--- src/rtl/mult_scheduler.sv ---
// mult_scheduler: round-robin front end that shares one shift-add multiplier
// datapath (adder + AQ register, external) among N_REQ requesters.
//
// Ports
//   clock, reset      : system clock, synchronous active-high reset
//   req               : per-requester request level, held until its done pulse
//   req_m, req_q      : packed multiplicands / multipliers, requester i at [i*WIDTH +: WIDTH]
//   grant             : one-hot owner of the datapath, zero when idle
//   done              : one-hot, one-cycle completion pulse
//   result            : product of the last completed operation
//   busy              : high whenever the sequencer is not idle
//   mul_M, mul_Qin    : latched operands driven to the datapath
//   mul_load/add/shift: datapath control strobes (one-hot or zero)
//   mul_AQ            : datapath {A,Q} register; bit 0 is Q0
module mult_scheduler #(
    parameter int unsigned N_REQ = 2,
    parameter int unsigned WIDTH = 4
) (
    input  logic                     clock,
    input  logic                     reset,
    input  logic [N_REQ-1:0]         req,
    input  logic [N_REQ*WIDTH-1:0]   req_m,
    input  logic [N_REQ*WIDTH-1:0]   req_q,
    output logic [N_REQ-1:0]         grant,
    output logic [N_REQ-1:0]         done,
    output logic [2*WIDTH-1:0]       result,
    output logic                     busy,
    output logic [WIDTH-1:0]         mul_M,
    output logic [WIDTH-1:0]         mul_Qin,
    output logic                     mul_load,
    output logic                     mul_add,
    output logic                     mul_shift,
    input  logic [2*WIDTH-1:0]       mul_AQ
);

    localparam int unsigned IDX_W = (N_REQ > 1) ? $clog2(N_REQ) : 1;
    localparam int unsigned CNT_W = (WIDTH > 1) ? $clog2(WIDTH) : 1;
    localparam int unsigned PW    = 2 * WIDTH;

    typedef enum logic [2:0] {
        S_IDLE  = 3'd0,
        S_LOAD  = 3'd1,
        S_TEST  = 3'd2,
        S_ADD   = 3'd3,
        S_SHIFT = 3'd4,
        S_DONE  = 3'd5
    } state_e;

    state_e             state_q, state_d;

    logic [CNT_W-1:0]   cnt_q, cnt_d;
    logic [IDX_W-1:0]   ptr_q, ptr_d;
    logic [IDX_W-1:0]   gidx_q, gidx_d;
    logic [N_REQ-1:0]   grant_q, grant_d;
    logic [N_REQ-1:0]   done_q, done_d;
    logic [PW-1:0]      result_q, result_d;
    logic               busy_q, busy_d;
    logic [WIDTH-1:0]   mul_m_q, mul_m_d;
    logic [WIDTH-1:0]   mul_qin_q, mul_qin_d;
    logic               mul_load_q, mul_load_d;
    logic               mul_add_q, mul_add_d;
    logic               mul_shift_q, mul_shift_d;

    logic               win_found_c;
    logic [IDX_W-1:0]   win_idx_c;
    int unsigned        arb_cand;

    // Round-robin pick: first requester searching upward from ptr+1, wrapping.
    always_comb begin
        win_found_c = 1'b0;
        win_idx_c   = '0;
        arb_cand    = 0;
        for (int unsigned k = 1; k <= N_REQ; k++) begin
            arb_cand = 32'(ptr_q) + k;
            if (arb_cand >= N_REQ) begin
                arb_cand = arb_cand - N_REQ;
            end
            if (!win_found_c && req[IDX_W'(arb_cand)]) begin
                win_found_c = 1'b1;
                win_idx_c   = IDX_W'(arb_cand);
            end
        end
    end

    // State register.
    always_ff @(posedge clock) begin
        if (reset) begin
            state_q <= S_IDLE;
        end else begin
            state_q <= state_d;
        end
    end

    // Next-state and datapath-side register updates.
    always_comb begin
        state_d   = state_q;
        cnt_d     = cnt_q;
        ptr_d     = ptr_q;
        gidx_d    = gidx_q;
        grant_d   = grant_q;
        result_d  = result_q;
        mul_m_d   = mul_m_q;
        mul_qin_d = mul_qin_q;

        case (state_q)
            S_IDLE: begin
                grant_d = '0;
                if (win_found_c) begin
                    state_d   = S_LOAD;
                    gidx_d    = win_idx_c;
                    grant_d   = N_REQ'(1) << win_idx_c;
                    mul_m_d   = req_m[win_idx_c*WIDTH +: WIDTH];
                    mul_qin_d = req_q[win_idx_c*WIDTH +: WIDTH];
                end
            end
            S_LOAD: begin
                cnt_d   = '0;
                state_d = S_TEST;
            end
            S_TEST: begin
                // Q0 of the datapath decides whether this bit needs an add.
                state_d = mul_AQ[0] ? S_ADD : S_SHIFT;
            end
            S_ADD: begin
                state_d = S_SHIFT;
            end
            S_SHIFT: begin
                cnt_d   = cnt_q + CNT_W'(1);
                state_d = (cnt_q == CNT_W'(WIDTH - 1)) ? S_DONE : S_TEST;
            end
            S_DONE: begin
                result_d = mul_AQ;
                ptr_d    = gidx_q;
                grant_d  = '0;
                state_d  = S_IDLE;
            end
            default: begin
                state_d = S_IDLE;
                grant_d = '0;
            end
        endcase
    end

    // Outputs decoded from the upcoming state so they are registered yet
    // aligned with the state they belong to.
    always_comb begin
        busy_d      = (state_d != S_IDLE);
        mul_load_d  = (state_d == S_LOAD);
        mul_add_d   = (state_d == S_ADD);
        mul_shift_d = (state_d == S_SHIFT);
        done_d      = (state_d == S_DONE) ? grant_q : '0;
    end

    // Data and output registers.
    always_ff @(posedge clock) begin
        if (reset) begin
            cnt_q       <= '0;
            ptr_q       <= IDX_W'(N_REQ - 1);
            gidx_q      <= '0;
            grant_q     <= '0;
            done_q      <= '0;
            result_q    <= '0;
            busy_q      <= 1'b0;
            mul_m_q     <= '0;
            mul_qin_q   <= '0;
            mul_load_q  <= 1'b0;
            mul_add_q   <= 1'b0;
            mul_shift_q <= 1'b0;
        end else begin
            cnt_q       <= cnt_d;
            ptr_q       <= ptr_d;
            gidx_q      <= gidx_d;
            grant_q     <= grant_d;
            done_q      <= done_d;
            result_q    <= result_d;
            busy_q      <= busy_d;
            mul_m_q     <= mul_m_d;
            mul_qin_q   <= mul_qin_d;
            mul_load_q  <= mul_load_d;
            mul_add_q   <= mul_add_d;
            mul_shift_q <= mul_shift_d;
        end
    end

    assign grant     = grant_q;
    assign done      = done_q;
    assign result    = result_q;
    assign busy      = busy_q;
    assign mul_M     = mul_m_q;
    assign mul_Qin   = mul_qin_q;
    assign mul_load  = mul_load_q;
    assign mul_add   = mul_add_q;
    assign mul_shift = mul_shift_q;

endmodule

--- config.mk ---
export PLATFORM = ihp-sg13g2
export DESIGN_NAME = mult_scheduler
export DESIGN_NICKNAME = d
export VERILOG_FILES = /design/src/rtl/mult_scheduler.sv
export SDC_FILE = /design/constraint.sdc
export NUM_CORES = 1
export LEC_CHECK = 0
export BUFFER_PORTS_ARGS = -buffer_cell sg13g2_buf_2
export CAP_MARGIN = 20
export CORE_MARGIN = 35
export CORE_UTILIZATION = 40
export CTS_CLUSTER_DIAMETER = 80
export DETAILED_ROUTE_END_ITERATION = 16
export PLACE_DENSITY_LB_ADDON = 0.12
export SETUP_SLACK_MARGIN = 0.5
export SYNTH_ARGS = -nofsm -noshare
export SYNTH_HDL_FRONTEND = slang
export SYNTH_SLANG_ARGS = --single-unit
--- constraint.sdc ---
create_clock -name clock -period 1.9 [get_ports clock]
set_clock_uncertainty 0.2 [all_clocks]
set_input_delay 0.095 -clock clock [delete_from_list [all_inputs] [get_ports clock]]
set_output_delay 0.095 -clock clock [all_outputs]
set_load 0.02 [all_outputs]
==> results.txt <==
Worst setup path class: in2reg
Final TNS setup: 0 ns
Leakage power: 0.192 uW
First-pass GRT wire length: 9860 um
Final antenna-violating net count: 0
Pwr/cell area: 388 nW/um^2
Critical Path Sink Type: flop
Vias post-DR: 1,397
Max Slew Vio Count: 0
NumNets Final: 304
Core Area: 6630 um^2
Clock latency on the worst-skew pair: 0.22 ns
Initial DRC Count: 70
Via-per-instance ratio: 5.08
Placer Congestion: 0.526
Slew HR: 92.7%
Die Ht: 154 um
Share of cells above drive strength 1: 25.1%
Most common cell after layout, fill and taps aside: buf_2
Outcome: completed
H-tree depth: 3
IO Port Bufs: 51
Die Wd: 154 um
Crit-path slowest cell: dlygate4sd3_1
CTS tree: done
WP data required: 1.80 ns
Hold Path Class: in2reg
WL Metal4: 150 um
GRT Util Overall: 3.85%
Seq/Total Area, Yosys: 54.1%
Max-fanout violation count: 0
Fmax: 740 MHz
Ant diodes: 0
Initial core utilization: 42.3%
Synth warnings: 1
Setup violators final: 0
Clock Tree Buf Depth: 2
Num ports: 52
Final period util: 71.2%
Tap Count: 0
GR Overflow Total: 0
1st-pass router iterations: 4
RSZ-0062 raised after global routing: false
WP data arrival: 1.25 ns
Final Hold Fails: 0
Std-Cell Rows: 21
Avg Synthesized Cell Area: 18.5 um^2
Metal3 wire len: 2580 um
CTS Buf Count: 9
Die area: 23,600 um^2
Total power: 1530 uW
DRT Metal2 WL: 3990 um
Maximum vdd ir drop: 2.54 mV
Synth Instances: 152
Sequential Area: 1520 um^2
Antenna violations before repair: 0
Detailed-route wire length per cell: 24.5 um
Max-cap violations: 0
Clock transition at the registers of the reported paths: 0.04 ns
Clk sink count: 31
HPWL after DPL: 5290 um
FILL cells: 367
Startpoint Class: input port
CTS Root Buffer Type: buf_4
Yosys reg bits: 31
CP Cell Sequence: buf_2, dlygate4sd3_1, nand2_2, buf_2, a21oi_1, dlygate4sd3_1, a21oi_1
Number of global-route vias before repair: 1,469
Synth cell types: 30
Tightest Pin Transition: 0.182 ns
Residual DRC: 0
Commonest cells after routing, fill and taps aside: 54 x buf_2, 31 x dfrbpq_1, 31 x tiehi
Multi-input combinational cell area: 1010 um^2
Post-CTS Setup Bufs: 0
Layout area overhead: 40.5%
Total Wirelength: 6740 um
Cell Area, Synth: 2810 um^2
Crit-path max FO: 5
Largest net degree at the start of global routing: 9
Minimum clock period: 1.35 ns
CP max stage delay: 0.39 ns
==> cells in the mapped netlist (all sizes together) <==
cell type	number	share of area, %
xnor2	1	0.52
inv	4	0.78
tiehi	1	0.26
nor2	6	1.7
a21o	1	0.45
or2	2	0.65
a22oi	4	1.5
and4	1	0.52
or3	1	0.45
nand2b	1	0.32
nand2	24	6.3
mux2	1	0.65
nor3	2	1.2
and3	9	4.1
o21ai	10	3.2
a21oi	29	9.6
and2	4	1.3
buf	10	9.0
nor4	1	0.39
dfrbpq	31	54
nand3	4	1.3
nor2b	5	1.7
==> final timing paths <==
check             from          to  slack [ns]  cells after the start
min             req[0]    grant[0]        0.07                      5
max reg2reg      ptr_q  mul_Qin[1]        0.56                      6
min reg2reg  result[0]   result[0]        0.10                      2
max             req[1]  mul_Qin[1]        0.55                      7
==> critical path, delay by kind of cell <==
kind / cells / cell delay [ns]
buffers and inverters: 4 / 0.95
AOI/OAI and AO/OA: 2 / 0.13
and+or+nand+nor: 1 / 0.07
==> power breakdown <==
group | switching [uW] | internal, uW
sequential | 17.1 | 946
combinational | 126 | 114
clock | 151 | 174
==> logic make-up after synthesis <==
logic type / Yosys count / synth area share [%]
other cells: 1 / 0.259
simple gates: 60 / 19.9
buf+inv: 14 / 9.76
compound gates: 44 / 14.8
mux: 1 / 0.646
xor+xnor: 1 / 0.517
flops: 31 / 54.1
==> stage by stage <==
| stage | util, % | hold WS, ns | std cells | setup WS (ns) | cell area (um^2) |
|---|---|---|---|---|---|
| floorplan | - | -0.00396 | 182 | 0.784 | 3020 |
| CTS | 59.4 | 0.0407 | 275 | 0.527 | 3940 |
| global route | 59.5 | 0.0807 | 275 | 0.506 | 3940 |
| global placement | 50.2 | 0.0646 | 236 | 0.698 | 3330 |
| detailed placement | 50.2 | 0.0726 | 236 | 0.593 | 3330 |
| finish | 59.5 | 0.0661 | 275 | 0.548 | 3940 |
==> cell type report <==
type                            instances  area share, %
Sequential cell                        31           38.5
Timing Repair Buffer                   93           26.3
Multi-Input combinational cell        106           25.5
Tie cell                               31           5.70
Clock buffer                            9           3.31
Inverter                                4          0.552
Clock inverter                          1          0.138
==> what timing repair did <==
item	CTS	global route
setup endpoints to repair	0	7
gates resized for setup	0	3
hold buffers	29	0
hold endpoints to repair	23	0
==> layer usage <==
metal / GRT usage [%] / up-vias / part of all wire [%]
Metal5: 0 / - / 0.15
Metal4: 0.0739 / 2 / 2.2
Metal2: 10.0 / 598 / 59
Metal1: - / 757 / -
Metal3: 5.73 / 40 / 38
==> sequential cells by signal (all words and copies together) (netlist names), 2 cells and up <==
register	flops
result	8
mul_M	4
mul_Qin	4
state_q	3
grant	2
done	2
cnt_q	2
(Power assumes the default switching activity.)
